This design was run with modified .lib files in place of the original ASAP7 PDK's. Gate delays, capacitances and power were changed (see the excerpt below), so these are not the results of the original ASAP7. The PDK's .lef, .gds and wire RC files are unchanged.

`src/rtl/t05_hist_engine.sv`:
```
// ---------------------------------------------------------------------------------------------
// t05_hist_engine
//
// Histogram engine. Accepts symbols from the SPI byte stream over a valid/ready handshake and
// performs a read-modify-write of one saturating count per symbol value in an external SRAM.
// Each pass starts by clearing the whole table. The pass ends on the EOF_SYM symbol, which
// is not counted, and the engine then reports the number of counted symbols.
//
// Parameters
//   SYM_W    symbol width; the table holds 2**SYM_W entries
//   CNT_W    per-symbol count width (saturating)
//   TOT_W    total-symbol counter width (saturating)
//   RD_LAT   SRAM read latency in cycles (>= 1)
//   EOF_SYM  end-of-file symbol
//
// Ports
//   clk          clock
//   rst          asynchronous, active-high reset
//   start        1-cycle pulse: clear the table and begin a pass (honoured in IDLE/HALT only)
//   in_valid     in_data is valid
//   in_data      symbol from the SPI front end
//   in_ready     engine accepts in_data this cycle (registered, ACCEPT only)
//   sram_addr    SRAM address
//   sram_re      SRAM read strobe
//   sram_we      SRAM write strobe
//   sram_wdata   SRAM write data
//   sram_rdata   SRAM read data, valid RD_LAT cycles after the sram_re cycle
//   busy         high in CLEAR/ACCEPT/RD/WAIT/WR
//   eof          sticky: EOF_SYM accepted; held until the next start
//   total        number of counted (non-EOF) symbols this pass
//   sat_flag     sticky: some count or the total saturated this pass
// ---------------------------------------------------------------------------------------------
module t05_hist_engine #(
    parameter int unsigned      SYM_W   = 8,
    parameter int unsigned      CNT_W   = 32,
    parameter int unsigned      TOT_W   = 32,
    parameter int unsigned      RD_LAT  = 2,
    parameter logic [SYM_W-1:0] EOF_SYM = SYM_W'('h1A)
) (
    input  logic             clk,
    input  logic             rst,
    input  logic             start,
    input  logic             in_valid,
    input  logic [SYM_W-1:0] in_data,
    output logic             in_ready,
    output logic [SYM_W-1:0] sram_addr,
    output logic             sram_re,
    output logic             sram_we,
    output logic [CNT_W-1:0] sram_wdata,
    input  logic [CNT_W-1:0] sram_rdata,
    output logic             busy,
    output logic             eof,
    output logic [TOT_W-1:0] total,
    output logic             sat_flag
);

    // The WAIT counter only has to reach RD_LAT-2; keep it at least one bit wide.
    localparam int unsigned     WAIT_W    = (RD_LAT > 2) ? $clog2(RD_LAT - 1) : 1;
    localparam logic [WAIT_W-1:0] WAIT_LAST = WAIT_W'((RD_LAT > 1) ? RD_LAT - 2 : 0);

    typedef enum logic [2:0] {
        StIdle,
        StClear,
        StAccept,
        StRd,
        StWait,
        StWr,
        StHalt
    } state_e;

    state_e            state_q;
    logic [WAIT_W-1:0] wait_cnt_q;
    logic              in_ready_q;
    logic [SYM_W-1:0]  sram_addr_q;
    logic              sram_re_q;
    logic              sram_we_q;
    logic              busy_q;
    logic              eof_q;
    logic [TOT_W-1:0]  total_q;
    logic              sat_q;

    logic              cnt_full;
    logic [CNT_W-1:0]  cnt_next;
    logic              total_full;

    // Read data only arrives in the WR cycle itself (RD_LAT cycles after RD), so the
    // incremented count has to be formed combinationally from sram_rdata.
    always_comb begin
        cnt_full   = (sram_rdata == {CNT_W{1'b1}});
        cnt_next   = cnt_full ? sram_rdata : sram_rdata + CNT_W'(1);
        total_full = (total_q == {TOT_W{1'b1}});
        sram_wdata = (state_q == StWr) ? cnt_next : '0;
    end

    // sram_addr_q doubles as the latched symbol: it is loaded on the accepting handshake and
    // held unchanged through RD, WAIT and WR.
    always_ff @(posedge clk or posedge rst) begin
        if (rst) begin
            state_q     <= StIdle;
            wait_cnt_q  <= '0;
            in_ready_q  <= 1'b0;
            sram_addr_q <= '0;
            sram_re_q   <= 1'b0;
            sram_we_q   <= 1'b0;
            busy_q      <= 1'b0;
            eof_q       <= 1'b0;
            total_q     <= '0;
            sat_q       <= 1'b0;
        end else begin
            // Strobes are single-cycle unless a state re-asserts them.
            sram_re_q <= 1'b0;
            sram_we_q <= 1'b0;

            unique case (state_q)
                StIdle, StHalt: begin
                    if (start) begin
                        state_q     <= StClear;
                        busy_q      <= 1'b1;
                        eof_q       <= 1'b0;
                        sat_q       <= 1'b0;
                        total_q     <= '0;
                        sram_addr_q <= '0;
                        sram_we_q   <= 1'b1;
                    end
                end

                StClear: begin
                    if (sram_addr_q == {SYM_W{1'b1}}) begin
                        state_q    <= StAccept;
                        in_ready_q <= 1'b1;
                    end else begin
                        sram_addr_q <= sram_addr_q + SYM_W'(1);
                        sram_we_q   <= 1'b1;
                    end
                end

                StAccept: begin
                    if (in_valid) begin
                        in_ready_q <= 1'b0;
                        if (in_data == EOF_SYM) begin
                            state_q <= StHalt;
                            eof_q   <= 1'b1;
                            busy_q  <= 1'b0;
                        end else begin
                            state_q     <= StRd;
                            sram_addr_q <= in_data;
                            sram_re_q   <= 1'b1;
                        end
                    end
                end

                StRd: begin
                    if (total_full) begin
                        sat_q <= 1'b1;
                    end else begin
                        total_q <= total_q + TOT_W'(1);
                    end
                    if (RD_LAT == 1) begin
                        state_q   <= StWr;
                        sram_we_q <= 1'b1;
                    end else begin
                        state_q    <= StWait;
                        wait_cnt_q <= '0;
                    end
                end

                StWait: begin
                    if (wait_cnt_q == WAIT_LAST) begin
                        state_q   <= StWr;
                        sram_we_q <= 1'b1;
                    end else begin
                        wait_cnt_q <= wait_cnt_q + WAIT_W'(1);
                    end
                end

                StWr: begin
                    if (cnt_full) begin
                        sat_q <= 1'b1;
                    end
                    state_q    <= StAccept;
                    in_ready_q <= 1'b1;
                end

                default: begin
                    state_q    <= StIdle;
                    in_ready_q <= 1'b0;
                    busy_q     <= 1'b0;
                end
            endcase
        end
    end

    assign in_ready  = in_ready_q;
    assign sram_addr = sram_addr_q;
    assign sram_re   = sram_re_q;
    assign sram_we   = sram_we_q;
    assign busy      = busy_q;
    assign eof       = eof_q;
    assign total     = total_q;
    assign sat_flag  = sat_q;

    // A read and a write never share a cycle, and in_ready is only ever seen in ACCEPT.
    a_strobe_excl: assert property (@(posedge clk) disable iff (rst)
        !(sram_re_q && sram_we_q));
    a_ready_accept: assert property (@(posedge clk) disable iff (rst)
        in_ready_q |-> (state_q == StAccept));

endmodule

```
`config.mk`:
```
export PLATFORM = asap7
export DESIGN_NAME = t05_hist_engine
export DESIGN_NICKNAME = d
export VERILOG_FILES = /design/src/rtl/t05_hist_engine.sv
export SDC_FILE = /design/constraint.sdc
export NUM_CORES = 1
export LEC_CHECK = 0
export BUFFER_PORTS_ARGS = -buffer_cell BUFx4_ASAP7_75t_R
export CAP_MARGIN = 20
export CORE_MARGIN = 2
export CORE_UTILIZATION = 31
export CORNER = TC
export CTS_CLUSTER_DIAMETER = 10
export DETAILED_ROUTE_END_ITERATION = 16
export PLACE_DENSITY = 0.52
export SLEW_MARGIN = 30
export SYNTH_ARGS = -nofsm -noshare
export SYNTH_HDL_FRONTEND = slang
export SYNTH_SLANG_ARGS = --single-unit
export TC_NLDM_LIB_FILES = /design/modified/asap7sc7p5t_AO_RVT_TT_nldm_211120.lib /design/modified/asap7sc7p5t_INVBUF_RVT_TT_nldm_220122.lib /design/modified/asap7sc7p5t_OA_RVT_TT_nldm_211120.lib /design/modified/asap7sc7p5t_SIMPLE_RVT_TT_nldm_211120.lib /design/modified/asap7sc7p5t_SEQ_RVT_TT_nldm_220123.lib
```
`constraint.sdc`:
```
# times in ps, capacitances in fF
create_clock -name clk -period 199 [get_ports clk]
set_input_delay 29.85 -clock clk [delete_from_list [all_inputs] [get_ports clk]]
set_output_delay 29.85 -clock clk [all_outputs]
set_load 5 [all_outputs]
```
`asap7_excerpts/config.mk`:
```
# From asap7/config.mk (excerpt)
# A value set with ?= is a default, which the design's own settings replace.
export DONT_USE_CELLS          = *x1p*_ASAP7* *xp*_ASAP7*
export DONT_USE_CELLS          += SDF* ICG*
export PLACE_DENSITY ?= 0.60
export MIN_ROUTING_LAYER       ?= M2
export MIN_CLK_ROUTING_LAYER   ?= M4
export MAX_ROUTING_LAYER       ?= M7
```
`asap7_excerpts/tech.lef`:
```
# From asap7/lef/asap7_tech_1x_201209.lef (excerpt)
LAYER M2
  TYPE ROUTING ;
  DIRECTION HORIZONTAL ;
  WIDTH 0.018 ;
  PITCH 0.045 0.036 ;
END M2
LAYER M3
  TYPE ROUTING ;
  DIRECTION VERTICAL ;
  PITCH 0.036 ;
  WIDTH 0.018 ;
END M3
LAYER M4
  TYPE ROUTING ;
  DIRECTION HORIZONTAL ;
  PITCH 0.048 ;
  WIDTH 0.024 ;
END M4
LAYER M5
  TYPE ROUTING ;
  DIRECTION VERTICAL ;
  PITCH 0.048 ;
  WIDTH 0.024 ;
END M5
LAYER M6
  TYPE ROUTING ;
  DIRECTION HORIZONTAL ;
  PITCH 0.064 ;
  WIDTH 0.032 ;
END M6
LAYER M7
  TYPE ROUTING ;
  DIRECTION VERTICAL ;
  PITCH 0.064 ;
  WIDTH 0.032 ;
  TYPE ROUTING ;
  DIRECTION VERTICAL ;
END M7
# From asap7/lef/asap7sc7p5t_28_R_1x_220121a.lef (excerpt)
SITE asap7sc7p5t
  CLASS CORE ;
  SIZE 0.054 BY 0.270 ;
END asap7sc7p5t
```
`asap7_excerpts/setRC.tcl`:
```
# From asap7/setRC.tcl (excerpt)
# kohm/um and fF/um, for estimates until the routed wires are extracted.
set_layer_rc -layer M2 -resistance 4.62311E-02 -capacitance 1.84542E-01
set_layer_rc -layer M3 -resistance 3.63251E-02 -capacitance 1.53955E-01
set_layer_rc -layer M4 -resistance 2.03083E-02 -capacitance 1.89434E-01
set_layer_rc -layer M5 -resistance 1.93005E-02 -capacitance 1.71593E-01
set_layer_rc -layer M6 -resistance 1.18619E-02 -capacitance 1.76146E-01
set_layer_rc -layer M7 -resistance 1.25311E-02 -capacitance 1.47030E-01
set_wire_rc -signal -resistance 3.23151E-02 -capacitance 1.73323E-01
set_wire_rc -clock -resistance 5.13971E-02 -capacitance 1.44549E-01
```
`asap7_excerpts/modified/cells.lib`:
```
/* modified .lib (not the original values) */
/* An excerpt, not the whole library; the values are the modified ones that the flow read. Cells:
   for some kinds of gate, the type with the most total area after synthesis of run 1. Some cells of
   the worst setup path after layout of run 1 are included. Some of that path's arcs have their
   delay table, with only the index points near the path's slews and loads. Of an arc's conditions,
   only those that set its delay on the path are kept. The other tables are samples, cut to their
   first index points. Units and nominal conditions, the same in each file, are given once. Other
   cells, attributes and tables are omitted. */
/* /design/modified/asap7sc7p5t_AO_RVT_TT_nldm_211120.lib (modified) */
library (asap7sc7p5t_AO_RVT_TT_nldm_211120) {
  delay_model : table_lookup;
  capacitive_load_unit (1,ff);
  leakage_power_unit : "1pW";
  time_unit : "1ps";
  voltage_unit : "1V";
  nom_voltage : 0.7;
  lu_table_template (delay_template_7x7_x1) {
    variable_1 : input_net_transition;
    variable_2 : total_output_net_capacitance;
  }
  cell (AO21x1_ASAP7_75t_R) {
    area : 0.08748;
    leakage_power () {
      value : 97.0664;
    }
    pin (Y) {
      direction : output;
      function : "(A1 * A2) + (B)";
      timing () {
        related_pin : "A1";
        timing_sense : positive_unate;
        timing_type : combinational;
        cell_rise (delay_template_7x7_x1) {
          index_1 ("5, 10");
          index_2 ("0.72, 1.44, 2.88");
          values ( \
            "12.1165, 14.4947, 18.816", \
            "12.9216, 15.2986, 19.616" \
          );
        }
      }
    }
    pin (A1) {
      direction : input;
      capacitance : 0.700592;
    }
    pin (A2) {
      direction : input;
      capacitance : 0.718225;
    }
    pin (B) {
      direction : input;
      capacitance : 0.719129;
    }
  }
}
/* /design/modified/asap7sc7p5t_INVBUF_RVT_TT_nldm_220122.lib (modified) */
library (asap7sc7p5t_INVBUF_RVT_TT_nldm_211120) {
  lu_table_template (delay_template_7x7_x1) {
    variable_1 : input_net_transition;
    variable_2 : total_output_net_capacitance;
  }
  cell (BUFx2_ASAP7_75t_R) {
    area : 0.0729;
    leakage_power () {
      value : 193.725;
    }
    pin (Y) {
      direction : output;
      function : "A";
    }
    pin (A) {
      direction : input;
      capacitance : 0.710591;
    }
  }
  cell (BUFx6f_ASAP7_75t_R) {
    area : 0.1458;
    pin (Y) {
      direction : output;
      function : "A";
      timing () {
        related_pin : "A";
        timing_sense : positive_unate;
        timing_type : combinational;
        cell_fall (delay_template_7x7_x1) {
          index_1 ("5, 10, 20");
          index_2 ("2.88, 5.76, 11.52");
          values ( \
            "11.7333, 13.3972, 16.1794", \
            "13.0875, 14.7528, 17.5407", \
            "15.7327, 17.3744, 20.1626" \
          );
        }
      }
    }
    pin (A) {
      direction : input;
      capacitance : 1.59982;
    }
  }
  cell (INVx1_ASAP7_75t_R) {
    area : 0.04374;
    leakage_power () {
      value : 45.0197;
    }
    pin (Y) {
      direction : output;
      function : "!A";
      timing () {
        related_pin : "A";
        timing_sense : negative_unate;
        timing_type : combinational;
        cell_rise (delay_template_7x7_x1) {
          index_1 ("5, 10");
          index_2 ("0.72, 1.44, 2.88");
          values ( \
            "6.21643, 8.85712, 14.018", \
            "7.82942, 10.4543, 15.5816" \
          );
        }
      }
    }
    pin (A) {
      direction : input;
      capacitance : 0.60133;
    }
  }
}
/* /design/modified/asap7sc7p5t_OA_RVT_TT_nldm_211120.lib (modified) */
library (asap7sc7p5t_OA_RVT_TT_nldm_211120) {
  lu_table_template (delay_template_7x7_x1) {
    variable_1 : input_net_transition;
    variable_2 : total_output_net_capacitance;
  }
  power_lut_template (power_template_7x7_x1) {
    variable_1 : input_transition_time;
    variable_2 : total_output_net_capacitance;
  }
  cell (OA21x2_ASAP7_75t_R) {
    area : 0.10206;
    leakage_power () {
      value : 117.363;
    }
    pin (Y) {
      direction : output;
      function : "(A1 * B) + (A2 * B)";
      timing () {
        related_pin : "A2";
        timing_sense : positive_unate;
        timing_type : combinational;
        cell_fall (delay_template_7x7_x1) {
          index_1 ("5, 10");
          index_2 ("1.44, 2.88, 5.76");
          values ( \
            "11.6373, 13.3294, 16.1421", \
            "12.3053, 14.0029, 16.8086" \
          );
        }
      }
      internal_power () {
        related_pin : "B";
        when : "(!A1 * A2)";
        rise_power (power_template_7x7_x1) {
          index_1 ("5, 10, 20");
          index_2 ("1.44, 2.88");
          values ( \
            "0.102979, 0.107956", \
            "0.100784, 0.10561", \
            "0.0983028, 0.100537" \
          );
        }
      }
    }
    pin (A1) {
      direction : input;
      capacitance : 0.538043;
    }
    pin (A2) {
      direction : input;
      capacitance : 0.567344;
    }
    pin (B) {
      direction : input;
      capacitance : 0.555474;
    }
  }
}
/* /design/modified/asap7sc7p5t_SIMPLE_RVT_TT_nldm_211120.lib (modified) */
library (asap7sc7p5t_SIMPLE_RVT_TT_nldm_211120) {
  lu_table_template (delay_template_7x7_x1) {
    variable_1 : input_net_transition;
    variable_2 : total_output_net_capacitance;
  }
  power_lut_template (power_template_7x7_x1) {
    variable_1 : input_transition_time;
    variable_2 : total_output_net_capacitance;
  }
  cell (AND3x1_ASAP7_75t_R) {
    area : 0.08748;
    leakage_power () {
      value : 131.996;
    }
    pin (Y) {
      direction : output;
      function : "(A * B * C)";
      internal_power () {
        related_pin : "C";
        rise_power (power_template_7x7_x1) {
          index_1 ("5, 10");
          index_2 ("0.72, 1.44, 2.88");
          values ( \
            "0.0846118, 0.0883027, 0.0922698", \
            "0.0818294, 0.0853512, 0.089342" \
          );
        }
      }
    }
    pin (A) {
      direction : input;
      capacitance : 0.53078;
    }
    pin (B) {
      direction : input;
      capacitance : 0.497714;
    }
    pin (C) {
      direction : input;
      capacitance : 0.497061;
    }
  }
  cell (AND4x2_ASAP7_75t_R) {
    area : 0.11664;
    pin (Y) {
      direction : output;
      function : "(A * B * C * D)";
      timing () {
        related_pin : "A";
        timing_sense : positive_unate;
        timing_type : combinational;
        cell_rise (delay_template_7x7_x1) {
          index_1 ("5, 10, 20, 40");
          index_2 ("5.76, 11.52");
          values ( \
            "29.8182, 38.3942", \
            "30.5034, 39.0918", \
            "32.1764, 40.7739", \
            "36.0188, 44.6307" \
          );
        }
      }
    }
    pin (A) {
      direction : input;
      capacitance : 0.534692;
    }
    pin (B) {
      direction : input;
      capacitance : 0.496039;
    }
    pin (C) {
      direction : input;
      capacitance : 0.493815;
    }
    pin (D) {
      direction : input;
      capacitance : 0.509234;
    }
  }
  cell (NAND2x1_ASAP7_75t_R) {
    area : 0.08748;
    leakage_power () {
      value : 62.0401;
    }
    pin (Y) {
      direction : output;
      function : "(!A) + (!B)";
      timing () {
        related_pin : "A";
        timing_sense : negative_unate;
        timing_type : combinational;
        cell_rise (delay_template_7x7_x1) {
          index_1 ("5, 10");
          index_2 ("0.72, 1.44");
          values ( \
            "8.92431, 11.4735", \
            "10.3995, 13.0324" \
          );
        }
      }
    }
    pin (A) {
      direction : input;
      capacitance : 1.01989;
    }
    pin (B) {
      direction : input;
      capacitance : 1.02004;
    }
  }
  cell (NOR2x1_ASAP7_75t_R) {
    area : 0.08748;
    leakage_power () {
      value : 57.444;
    }
    pin (Y) {
      direction : output;
      function : "(!A * !B)";
      timing () {
        related_pin : "A";
        timing_sense : negative_unate;
        timing_type : combinational;
        cell_rise (delay_template_7x7_x1) {
          index_1 ("5, 10");
          index_2 ("0.72, 1.44, 2.88");
          values ( \
            "5.03291, 6.55435, 9.55161", \
            "5.84828, 7.38173, 10.3946" \
          );
        }
      }
    }
    pin (A) {
      direction : input;
      capacitance : 1.1816;
    }
    pin (B) {
      direction : input;
      capacitance : 1.20027;
    }
  }
  cell (OR3x1_ASAP7_75t_R) {
    area : 0.08748;
    leakage_power () {
      value : 120.52;
    }
    pin (Y) {
      direction : output;
      function : "(A) + (B) + (C)";
      timing () {
        related_pin : "A";
        timing_sense : positive_unate;
        timing_type : combinational;
        cell_rise (delay_template_7x7_x1) {
          index_1 ("5, 10");
          index_2 ("0.72, 1.44");
          values ( \
            "8.11587, 9.98265", \
            "9.13804, 11.0013" \
          );
        }
      }
    }
    pin (A) {
      direction : input;
      capacitance : 0.67432;
    }
    pin (B) {
      direction : input;
      capacitance : 0.630491;
    }
    pin (C) {
      direction : input;
      capacitance : 0.630817;
    }
  }
  cell (TIEHIx1_ASAP7_75t_R) {
    area : 0.04374;
    leakage_power () {
      value : 0.701466;
    }
    pin (H) {
      direction : output;
      function : "1";
    }
  }
  cell (XOR2x2_ASAP7_75t_R) {
    area : 0.16038;
    leakage_power () {
      value : 193.829;
    }
    pin (Y) {
      direction : output;
      function : "(A * !B) + (!A * B)";
      timing () {
        related_pin : "A";
        timing_sense : negative_unate;
        timing_type : combinational;
        when : "B";
        cell_fall (delay_template_7x7_x1) {
          index_1 ("5, 10, 20");
          index_2 ("1.44, 2.88, 5.76");
          values ( \
            "16.4778, 18.3664, 21.6195", \
            "17.4659, 19.3591, 22.6014", \
            "19.2132, 21.0986, 24.3521" \
          );
        }
      }
    }
    pin (A) {
      direction : input;
      capacitance : 0.966879;
    }
    pin (B) {
      direction : input;
      capacitance : 1.02063;
    }
  }
}
/* /design/modified/asap7sc7p5t_SEQ_RVT_TT_nldm_220123.lib (modified) */
library (asap7sc7p5t_SEQ_RVT_TT_nldm_220123) {
  lu_table_template (delay_template_7x7) {
    variable_1 : input_net_transition;
    variable_2 : total_output_net_capacitance;
  }
  power_lut_template (passive_power_template_7x1) {
    variable_1 : input_transition_time;
  }
  cell (DFFASRHQNx1_ASAP7_75t_R) {
    area : 0.37908;
    leakage_power () {
      value : 225.073;
    }
    pin (QN) {
      direction : output;
      function : "IQN";
      timing () {
        related_pin : "CLK";
        timing_sense : non_unate;
        timing_type : rising_edge;
        cell_rise (delay_template_7x7) {
          index_1 ("5, 10, 20");
          index_2 ("0.72, 1.44");
          values ( \
            "38.9774, 42.9192", \
            "40.2881, 44.2287", \
            "42.8382, 46.7919" \
          );
        }
      }
    }
    pin (CLK) {
      direction : input;
      capacitance : 0.523076;
      internal_power () {
        when : "(!D * !RESETN * !SETN * !QN)";
        rise_power (passive_power_template_7x1) {
          index_1 ("5, 10, 20");
          values ( \
            "0.285705, 0.282596, 0.277374" \
          );
        }
      }
    }
    pin (D) {
      direction : input;
      capacitance : 0.634697;
    }
    pin (RESETN) {
      direction : input;
      capacitance : 0.835963;
    }
    pin (SETN) {
      direction : input;
      capacitance : 1.21978;
    }
    ff (IQN,IQNN) {
      clear : "!SETN";
      clocked_on : "CLK";
      next_state : "!D";
      preset : "!RESETN";
    }
  }
}
```
The following results are with the modified .lib, not the original.
# == Yosys cells after proc, flatten, opt, wreduce, memory -nomap -nowiden ==
# Index checks and enable logic that the tools add are counted.
# word_totals
regBits,50
wordCells,91
input_bits,44
# op_classes
reduce_logical,16
n_addsub,4
muxes,39
n_bitwise,2
eq_ne,20
# op_table
cell,n
two-way mux 32 bit,4
adder 32 x 1 -> 32 bit (second input constant),2
equality test 32 bit (second input constant),2
one-hot mux 32 bit (2 select lines),1
two-way mux 8 bit,4
one-hot mux 8 bit (3 select lines),1
!= test 2 bit (second input constant),10
one-hot mux 3 bit (6 select lines),1
two-way mux 1 bit,17
AND reduction 4 bit,4
two-way mux 3 bit,5
equality test 3 bit (second input constant),3
one-hot mux 1 bit (3 select lines),3
adder 8 x 1 -> 8 bit (second input constant),1
equality test 8 x 5 -> 1 bit (second input constant),1
equality test 8 bit (second input constant),1
OR reduction 4 bit,2
equality test 3 x 2 -> 1 bit (second input constant),2
AND reduction 3 bit,2
nonzero test 2 bit,3
nonzero test 3 bit,2
AND reduction 5 bit,1
one-hot mux 1 bit (2 select lines),2
one-hot mux 1 bit (4 select lines),1
other kinds (5),6

# == Longest topological paths before layout ==
# Gate-level depths: netlist of run 1.
# depth
depth_word,4
depth_mapped,8

# == Worst setup path before layout of run 1 ==
# Ideal clock, no wire load.
# synth_timing
kind,reg2reg
startpoint,register total_q[4] (netlist: total[4])
endpoint,register total_q[29] (netlist: total[29])
n_path_buf,2
required_ps,184.8
period_less_slack_ps,216.3
setup_slack_ps,-17.3
setup_time_ps,14.2
stages_incl_launch_ff,8
t_arrival_ps,202.1
path_cell_list,DFFASRHQNx1 -> OR5x1 -> BUFx6f -> OR4x1 -> OA31x2 -> NOR2x2 -> BUFx3 -> AO211x2
# synth_between
elab_chain_cells,3
# synth_rtl
element,line,rtl
"start, declared",79,logic [TOT_W-1:0] total_q;
"start signal, assigned",156,total_q <= total_q + TOT_W'(1);
adder 32 x 1 -> 32 bit / equality test 32 bit (equally long branches),"156, 91",
two-way mux 32 bit / != test 2 bit (equally long branches),--,
one-hot mux 32 bit (2 select lines) / AND reduction 3 bit (equally long branches),--,
# Several ways; a longest one is shown, not always the timed one. The select of a mux whose other input is x is not followed.
# A chain may end at the register's enable or synchronous reset.

# == Worst setup path in the final report of run 1 ==
# layout_timing
startpoint,input sram_rdata[0]
endpoint,output sram_wdata[29]
# layout_between
elab_chain_cells,3
# layout_rtl
element,line,rtl
"start, declared",50,"input logic [CNT_W-1:0] sram_rdata,"
adder 32 x 1 -> 32 bit / equality test 32 bit (equally long branches),"90, 89",
two-way mux 32 bit *,90,cnt_next = cnt_full ? sram_rdata : sram_rdata + CNT_W'(1);
two-way mux 32 bit *,92,sram_wdata = (state_q == StWr) ? cnt_next : '0;
"end, declared",49,"output logic [CNT_W-1:0] sram_wdata,"
# Mark *: on every way between the ends. The rest lies on a longest branch, timed or not.

# == The excerpt's cells in the synthesized netlist of run 1 ==
# synth_cells_by_type
lib_cell,n,total_area_um2
DFFASRHQNx1,49,18.575
OA21x2,53,5.409
AND3x1,39,3.412
XOR2x2,20,3.208
INVx1,68,2.974
AO21x1,30,2.624
NOR2x1,23,2.012
NAND2x1,21,1.837
OR3x1,18,1.575
BUFx2,19,1.385
BUFx6f,2,0.292
TIEHIx1,1,0.044
types not in the excerpt (28),146,18.065
all cells,489,61.411

# == Slew, load and delay along the final worst setup path of run 1 ==
# With extracted wires. A load is pins plus wire; the timer also models wire resistance, so a delay can differ from the table's value at that load.
# layout_path_start
kind,in2out
port_arrival_ps,29.8
# layout_arcs
lib_cell,arc,edges,input_wire_delay_ps,input_slew_ps,load_fF,arc_delay_ps
BUFx6f,A -> Y,rise -> rise,0.2,0.5,2.12,9.2
AND5x2,D -> Y,rise -> rise,0.3,5.6,3.36,28.8
AND4x2,A -> Y,rise -> rise,0.5,16.6,5.95,31.6
BUFx6f,A -> Y,rise -> rise,0.8,25.0,3.52,15.8
AND4x1,A -> Y,rise -> rise,0.4,7.5,1.70,21.3
XOR2x2,A -> Y,rise -> fall,0.2,15.4,0.62,17.3
OA21x2,A2 -> Y,fall -> fall,0.0,5.7,1.79,12.1
BUFx6f,A -> Y,fall -> fall,0.2,6.3,5.33,13.2
# layout_path_end
t_arrival_ps,182.3
required_ps,169.1
setup_slack_ps,-13.2

The following results are with the modified .lib, not the original.
==> metrics.yaml, run 1 <==
outcome: "finished, violations left"
violations: "setup timing"
clockBufferDepth: 2
cts_root_buf: "BUFx4"
stdcell_count: 858
m2_length_um: 631
insertion_delay_ps: 46
crit_required_ps: 169
grt_first_pass_wirelength_mm: 2.769
htree_levels: 2
power_frac_clock_pct: 9.5
wl_m3_um: 896
dominantRegCellSynth: "DFFASRHQNx1"
antenna_cells: 0
cts_num_sinks: 49
synth_cell_types: 40
maxCapViolCount: 0
finalMaxSlewViolations: 0
p_sw_share_pct: 52.35
arrival_ps: 182
core-area_um2: 192.6
globalRouteOverflowTotal: 0
ys_warn_count: 1
place_inst: 823
finalHoldViolCount: 0
max_freq_mhz: 4713
synth_top_cell_by_area: "DFFASRHQNx1"
r2r_start: "total[9]$_DFFE_PP0P_"
nNetsFinal: 799
synth_top_area_share_pct: 30.25
syn-cell-area_um2: 61.41
drt.antenna.violating_nets: 0
period_needed_ps: 212.2
num_rows: 51
grt_max_degree: 50
tritoncts: "built"
final_area_um2: 91.91
die_x_um: 18.07
setup_ws_ps: -13.18
ys_seq_area_share_pct: 30.25
syn-instance-count: 489
port_buffers: 121
setup_viol: 59
slew_headroom_pct: 69.77
gp_congestion: 0.5609
power.switching_mw: 0.7872
rr_worst_depth: 6
grt_pass1_vias: 5327
worst_pin_slew_ps: 96.74
post-route-period-util_pct: 106.6
fin_skew_ps: 3.728
synth-seq-cells: 49
rsz0062_at_grt: "true"
die_y_um: 18.07
crit_path_start: "sram_rdata[0]"
floorplan.initialDensity_pct: 31.89
path_max_fanout: 5
vias: 5680
synthArstFlopShare_pct: 100.0
first_pass_iters: 3
fp.dieArea_um2: 326.7
cp-end-kind: "output pin"
synth_area_leaders: "DFFASRHQNx1, OA21x2, AND3x1, XOR2x2, INVx1"
syn2layout_area_growth_pct: 49.67
final_layout_size_suffix_gt1_share_pct: 51.72
crit_path_end: "sram_wdata[29]"
wl_m4_um: 204
r2r-end: "total[28]$_DFFE_PP0P_"
p_seq_share_pct: 20.6
routedWlPerCell_um: 2.099
start_kind: "input port"
drt_wl_total_mm: 1.801
hp-class: "input port to asynchronous set/reset pin"
path_class: "input port to output pin"
power_density_nw_per_um2: 16360
power_leakage_nw: 112.4
dpl_cell_area_um2: 84.99
dp_hpwl_mm: 1.379
p_int_mw: 0.7164
clkTransAtPathRegs_ps: 23
ioPinCount: 122
fin_setup_tns_ps: -503.1
viasPerCell: 6.620
combPwrFrac_pct: 69.9
grt_usage_pct: 6.523
drcViolationCount: 0
drtIter0Drc: 110
holdWs_ps: 2.877
syn_area_per_cell_um2: 0.1256
numCtsBuffers: 5
vdd.ir_drop.worst_v: 0.005718
total_power_mw: 1.504
reg2reg_setup_slack_ps: -11
## critical path, stage by stage
cell    delay [ps]
BUFx6f           9
AND5x2          29
AND4x2          32
BUFx6f          16
AND4x1          21
XOR2x2          17
OA21x2          12
BUFx6f          13
## state kept, by name, indices dropped and copies added, names as in the netlist
| name | cells |
|---|---|
| total | 32 |
| sram_addr | 8 |
| state_q | 3 |
| busy | 1 |
| eof | 1 |
| in_ready | 1 |
| sat_flag | 1 |
| sram_re | 1 |
| sram_we | 1 |
## cells in the final DEF, fill, tap and decap left out, drive strengths merged, types with 9 or more instances in the layout
master / count
AND2: 16
AND3: 39
AND4: 17
AO21: 32
AO32: 9
BUF: 242
DFFASRHQN: 49
INV: 71
NAND2: 22
NOR2: 24
OA21: 53
OR3: 18
OR4: 12
TIEHI: 49
XOR2: 20
## cells in the mapped netlist, drive strengths merged (2+ instances only)
master      n
INV        68
OA22        2
OR5         8
OA21       53
AO211       3
OR2         8
AO32        9
OAI22       6
AND5        8
AND2       16
AO221       5
OAI21       3
OA31        6
DFFASRHQN  49
XNOR2       8
NAND2      22
XOR2       20
OR4        12
NOR3        4
AND4       17
BUF        27
OR3        18
OA211       8
AO21       32
NOR2       24
AOI21       8
AND3       39
## how the worst min path moves through the flow
| stage | startpoint | to | slack [ps] |
|---|---|---|---|
| after CTS | in_data[5] | sram_addr[5]$_DFFE_PP0P_ | 10 |
| after global routing | rst | total[4]$_DFFE_PP0P_ | 4 |
| after detailed placement | sram_addr[6]$_DFFE_PP0P_ | sram_addr[6]$_DFFE_PP0P_ | 48 |
| after floorplan | in_valid | sram_re$_DFF_PP0_ | 30 |
| final | rst | total[4]$_DFFE_PP0P_ | 3 |
| after global placement | sram_addr[6]$_DFFE_PP0P_ | sram_addr[6]$_DFFE_PP0P_ | 48 |
## metal layers
| metal | global-route usage (%) | vias to the layer above | share of wire (%) |
|---|---|---|---|
| M1 | - | 2224 | - |
| M3 | 13.59 | 304 | 50 |
| M7 | 0 | - | 0 |
| M4 | 3.618 | 68 | 11 |
| M5 | 1.707 | 2 | 3.8 |
| M6 | 0 | 0 | 0 |
| M2 | 12.82 | 3082 | 35 |
## power groups by stage
stage | registers (mW) | logic, mW | clock network (mW)
after floorplan | 0.333 | 0.676 | 0
after global placement | 0.315 | 0.941 | 0
after detailed placement | 0.316 | 0.945 | 0
after CTS | 0.310 | 1.04 | 0.148
after global routing | 0.312 | 1.10 | 0.155
final | 0.309 | 1.05 | 0.143
## cell families after synthesis
kind of cell              count (synthesis)  share of synthesized area [%]
and+or+nand+nor                         177                          27.45
AOI/OAI and AO/OA                       139                          26.12
buffers and inverters                    95                          8.808
DFF                                      49                          30.25
xor gates and xnor gates                 28                          7.312
other                                     1                        0.07123
## per-stage QoR
step	setup slack (ps)	util (%)
detailed placement	-41.19	44.13
global route	-18.37	47.73
floorplan	-17.29	-
global placement	-40.00	44.13
finish	-13.18	47.73
CTS	-14.54	47.26
## layout make-up
class | count | area (µm²)
fill | 1042 | 100.7
clock buffer | 5 | 0.5103
tap | 102 | 2.974
sequential | 49 | 18.57
multi-input combinational | 345 | 38.55
tie | 49 | 2.143
timing repair buffer | 237 | 25.91
clock inverter | 3 | 0.1895
inverter | 68 | 3.062
## what timing repair did
action,in CTS,in global routing
hold endpoints to repair,1,0
endpoints found under the setup margin,53,66
gates cloned,8,1
pin swaps,32,13
setup buffers,13,4
gates resized for setup,116,16
hold buffers,1,0
Power figures use the tool's default switching activity.
==> run 2, diff against run 1 <==
--- a/config.mk
+++ b/config.mk
@@ -10,8 +10,9 @@
 export CORE_MARGIN = 2
 export CORE_UTILIZATION = 31
 export CORNER = TC
-export CTS_CLUSTER_DIAMETER = 10
+export CTS_CLUSTER_DIAMETER = 25
 export DETAILED_ROUTE_END_ITERATION = 16
+export MAX_ROUTING_LAYER = M5
 export PLACE_DENSITY = 0.52
 export SLEW_MARGIN = 30
 export SYNTH_ARGS = -nofsm -noshare
The following results are with the modified .lib, not the original.
==> run 2 against run 1 <==
Against the previous run:
- the flow still finishes with violations (setup timing)
- critical endpoint unchanged
- critical path type unchanged
- die area stayed put
- worst setup slack worse by 1.3 ps
- largest power group unchanged
- hold slack improved by 2.9 ps
- sequential share of layout area shrank 0.054 points
- flip-flop and latch count unchanged
==> metrics.yaml, run 2 (synthesis gave the netlist of run 1 again) <==
outcome: "finished, violations left"
violations: "setup timing"
ioPinCount: 122
path_class: "input port to output pin"
core-area_um2: 192.6
dpl_cell_area_um2: 84.99
fin_util_pct: 47.85
p_seq_share_pct: 20.4
clockBufferDepth: 2
numCtsBuffers: 5
power_leakage_nw: 112.2
regArea_um2: 18.57
insertion_delay_ps: 47
clkTransAtPathRegs_ps: 26
maxCapViolCount: 0
crit_path_start: "sram_rdata[0]"
viasPerCell: 6.568
hp-class: "input port to asynchronous set/reset pin"
grt_max_degree: 50
grt_pass1_vias: 5441
final_layout_size_suffix_gt1_share_pct: 51.85
setup_ws_ps: -14.53
drcViolationCount: 0
cp_slowest_cell: "AND4x2"
tritoncts: "built"
port_buffers: 121
max_freq_mhz: 4683
vias: 5635
first_pass_iters: 3
crit_buf_inv: 3
total_power_mw: 1.514
arrival_ps: 184
r2r_start: "total[9]$_DFFE_PP0P_"
period_needed_ps: 213.5
slowest_delay_ps: 32
cp_top_family: "simple AND/OR/NAND/NOR gates"
power.switching_mw: 0.7922
vdd.ir_drop.worst_v: 0.005321
nNetsFinal: 799
dp_hpwl_mm: 1.384
drt_wl_total_mm: 1.791
n_fill_cell: 1086
die_x_um: 18.07
reg2reg_setup_slack_ps: -12
power_density_nw_per_um2: 16420
p_sw_share_pct: 52.33
globalRouteOverflowTotal: 0
path_max_fanout: 5
gp_congestion: 0.6101
antenna_cells: 0
fin_setup_tns_ps: -536.9
p_int_mw: 0.7214
largest_reg_flops: 32
grt_usage_pct: 8.498
floorplan.initialDensity_pct: 31.89
post-route-period-util_pct: 107.3
grt_first_pass_wirelength_mm: 2.763
critical_path.cell_chain: "BUFx6f, AND5x2, AND4x2, BUFx6f, AND4x1, XOR2x2, OA21x2, BUFx6f"
cp-end-kind: "output pin"
combPwrFrac_pct: 68.9
routedWlPerCell_um: 2.087
rsz0062_at_grt: "true"
cp.depth: 8
cts_root_buf: "BUFx4"
crit_path_end: "sram_wdata[29]"
fp.dieArea_um2: 326.7
start_kind: "input port"
final_common_cell: "BUFx3"
crit_required_ps: 169
slew_headroom_pct: 75.33
finalMaxSlewViolations: 0
drt.antenna.violating_nets: 0
worst_pin_slew_ps: 78.93
die_y_um: 18.07
layout_common_cells: "BUFx3, BUFx4, INVx1"
finalHoldViolCount: 0
final_area_um2: 92.16
r2r-end: "total[28]$_DFFE_PP0P_"
syn2layout_area_growth_pct: 50.07
critPathMostFrequentCell: "BUFx6f"
cts_num_sinks: 49
drtIter0Drc: 112
num_rows: 51
rr_worst_depth: 6
multi_input_area_um2: 38.55
setup_viol: 58
fin_skew_ps: 4.857
power_frac_clock_pct: 10.7
htree_levels: 2
[run 2: timing repair]
item,CTS,global route
endpoints found under the hold margin,1,0
setup buffers,13,5
gates resized for setup,118,12
hold buffers,1,0
pin swaps,40,11
gates cloned,8,0
setup endpoints to repair,57,65
[run 2: worst min-delay path, stage by stage]
cell and delay (ps):
BUFx4 16, INVx2 6, BUFx6f 27
[run 2: layout make-up]
cell class / instances / area share, %
Multi-Input combinational cell: 345 / 41.83
Timing Repair Buffer: 237 / 27.99
Sequential cell: 49 / 20.16
Inverter: 68 / 3.306
Tap cell: 102 / 3.227
Tie cell: 49 / 2.326
Clock buffer: 6 / 0.7119
Clock inverter: 2 / 0.4588
[run 2: per-layer routing]
metal	track usage, %	vias up	routed length (µm)
M3	13.65	265	888
M6	-	0	0
M2	12.53	3079	630
M5	1.855	0	73
M1	-	2224	-
M7	-	-	0
M4	3.738	67	198
[run 2: power by group through the flow]
stage                     logic, mW  clock network (mW)  registers (mW)
after floorplan               0.676                   0           0.333
after global placement        0.941                   0           0.315
after detailed placement      0.946                   0           0.315
after CTS                      1.04               0.167           0.309
after global routing           1.09               0.174           0.312
final                          1.04               0.162           0.309
[run 2: worst min-delay path by stage]
stage | end | slack [ps]
final | total[4]$_DFFE_PP0P_ | 6
after global routing | total[4]$_DFFE_PP0P_ | 4
after CTS | sram_addr[6]$_DFFE_PP0P_ | 8
after detailed placement | sram_addr[6]$_DFFE_PP0P_ | 48
after global placement | sram_addr[6]$_DFFE_PP0P_ | 48
after floorplan | sram_re$_DFF_PP0_ | 30
[run 2: stage by stage]
stage	worst slack, ps	hold WS, ps	std cells
global placement	-40.06	47.55	823
floorplan	-17.29	29.93	537
finish	-14.53	5.813	858
detailed placement	-40.98	48.13	823
global route	-17.74	4.247	858
CTS	-14.61	8.110	853
==> run 3, diff against run 2 <==
--- a/config.mk
+++ b/config.mk
@@ -5,7 +5,7 @@
 export SDC_FILE = /design/constraint.sdc
 export NUM_CORES = 1
 export LEC_CHECK = 0
-export BUFFER_PORTS_ARGS = -buffer_cell BUFx4_ASAP7_75t_R
+export BUFFER_PORTS_ARGS = -buffer_cell BUFx2_ASAP7_75t_R
 export CAP_MARGIN = 20
 export CORE_MARGIN = 2
 export CORE_UTILIZATION = 31
@@ -13,7 +13,8 @@
 export CTS_CLUSTER_DIAMETER = 25
 export DETAILED_ROUTE_END_ITERATION = 16
 export MAX_ROUTING_LAYER = M5
-export PLACE_DENSITY = 0.52
+export PLACE_DENSITY = 0.5
+export REMOVE_ABC_BUFFERS = 1
 export SLEW_MARGIN = 30
 export SYNTH_ARGS = -nofsm -noshare
 export SYNTH_HDL_FRONTEND = slang
==> constraint.sdc (replaced) <==
# times in ps, capacitances in fF
create_clock -name clk -period 250 [get_ports clk]
set_input_delay 37.5 -clock clk [delete_from_list [all_inputs] [get_ports clk]]
set_output_delay 37.5 -clock clk [all_outputs]
set_load 5 [all_outputs]
The following results are with the modified .lib, not the original.
==> run 3 against run 2 <==
Against the previous run:
- the flow now finishes without violations
- flip-flop and latch count did not move
- largest power group unchanged
- global-route usage fell by 0.59 points
- via count fell by 8.4%
- clock skew fell by 0.78 ps
- critical endpoint unchanged
- first-iteration DRC count rose by 80%
- final cell count fell by 10%
- die area did not move
- critical path depth did not move
- sequential power fell by 19%
==> metrics.yaml, run 3 (synthesis gave the netlist of run 1 again) <==
combPwrFrac_pct: 61.6
n_fill_cell: 1043
post-route-period-util_pct: 96.48
grt_usage_pct: 7.903
num_rows: 51
power_leakage_nw: 65.92
critPathMostFrequentCell: "BUFx2"
drt_wl_total_mm: 1.661
dp_slack_ps: 6.222
port_buffers: 121
p_sw_share_pct: 53.78
tritoncts: "built"
fp.dieArea_um2: 326.7
grt_pass1_vias: 4943
core-area_um2: 192.6
numCtsBuffers: 5
drcViolationCount: 0
viasPerCell: 6.704
cts_root_buf: "BUFx4"
fin_skew_ps: 4.072
dpl_cell_area_um2: 75.45
die_y_um: 18.07
crit_buf_inv: 3
final_area_um2: 76.85
floorplan.initialDensity_pct: 31.89
hp-class: "input port to register"
path_class: "input port to output pin"
vdd.ir_drop.worst_v: 0.004548
vias: 5162
p_seq_share_pct: 23.6
die_x_um: 18.07
finalHoldViolCount: 0
cp_slowest_cell: "AND5x1"
dp_hpwl_mm: 1.292
maxCapViolCount: 0
stdcell_count: 770
max_freq_mhz: 4146
multi_input_area_um2: 37.40
slew_headroom_pct: 78.03
hold_buffers: 0
grt_first_pass_wirelength_mm: 2.570
crit_required_ps: 213
syn2layout_area_growth_pct: 25.14
worst_pin_slew_ps: 70.31
cp_top_family: "simple AND/OR/NAND/NOR gates"
start_kind: "input port"
gp_congestion: 0.6126
regArea_um2: 18.57
first_pass_iters: 4
largest_reg_flops: 32
slowest_delay_ps: 31
clockBufferDepth: 2
setup_viol: 0
total_power_mw: 1.059
grt_max_degree: 35
power_density_nw_per_um2: 13780
ioPinCount: 122
drt.antenna.violating_nets: 0
place_inst: 761
fin_setup_tns_ps: 0
critical_path.cell_chain: "BUFx2, AND5x1, AND4x2, BUFx3, AND4x1, XOR2x2, OA21x2, BUFx2"
routedWlPerCell_um: 2.157
cts_num_sinks: 49
htree_levels: 2
arrival_ps: 204
finalMaxSlewViolations: 0
cp-end-kind: "output pin"
antenna_cells: 0
setup_ws_ps: 8.793
power_frac_clock_pct: 14.8
globalRouteOverflowTotal: 0
final_common_cell: "BUFx2"
p_int_mw: 0.4895
insertion_delay_ps: 47
outcome: "completed"
period_needed_ps: 241.2
nNetsFinal: 711
rsz0062_at_grt: "false"
path_max_fanout: 5
clkTransAtPathRegs_ps: 22
drtIter0Drc: 202
layout_common_cells: "BUFx2, INVx1, OA21x2"
final_layout_size_suffix_gt1_share_pct: 43.41
power.switching_mw: 0.5697
run 3: cell count changes in the layout (fill, tap and decap cells not counted), sizes merged:
| cell | change |
|---|---|
| BUF | -85 |
| CKINVDC | -1 |
| INV | -1 |
| OA31 | -1 |
run 3: timing repair:
item                       4_1_cts  5_1_grt
pin swaps                        0        0
setup endpoints to repair        1       24
gates resized for setup          2        2
hold endpoints to repair         0        0
setup buffers                    0        1
run 3: metal layers:
metal / vias to the layer above / routed length (µm) / track usage, %
M7: - / 0 / -
M6: 0 / 0 / -
M5: 0 / 100 / 2.511
M4: 77 / 159 / 2.957
M3: 223 / 780 / 11.84
M2: 2817 / 621 / 12.43
M1: 2045 / - / -
run 3: through the flow:
step,hold slack (ps),utilization (%)
finish,4.217,39.90
global placement,45.94,39.18
detailed placement,46.76,39.18
floorplan,37.58,-
global route,2.666,39.90
CTS,2.670,39.85
run 3: area by class of cell:
| cell class | instances | area share [%] |
|---|---|---|
| Clock buffer | 8 | 1.651 |
| Timing Repair Buffer | 150 | 14.97 |
| Tap cell | 102 | 3.870 |
| Inverter | 68 | 3.889 |
| Tie cell | 49 | 2.789 |
| Multi-Input combinational cell | 344 | 48.66 |
| Sequential cell | 49 | 24.17 |
run 3: path summary, 6_finish.rpt:
path	startpoint	to	slack, ps	depth (start not counted)
setup / recovery	sram_rdata[2]	sram_wdata[29]	9	8
hold / removal	in_valid	sram_re$_DFF_PP0_	4	2
setup reg to reg	total[18]$_DFFE_PP0P_	total[12]$_DFFE_PP0P_	11	6
hold reg to reg	sram_addr[4]$_DFFE_PP0P_	sram_addr[4]$_DFFE_PP0P_	45	1
max in group asynchronous	rst	total[5]$_DFFE_PP0P_	212	3
min in group asynchronous	rst	total[25]$_DFFE_PP0P_	14	3
run 3: worst register-to-register path, delay by kind of cell (launching register included):
kind,cells,stage delay (ps)
AO/OA/AOI/OAI,2,47
AND/OR/NAND/NOR,3,101
flip-flops,1,60
buffers and inverters,1,26
run 3: power groups by stage:
stage	combinational, mW	sequential [mW]	clock, mW
floorplan	0.471	0.275	0
global placement	0.653	0.256	0
detailed placement	0.653	0.256	0
CTS	0.656	0.251	0.161
global route	0.687	0.253	0.168
finish	0.652	0.250	0.157
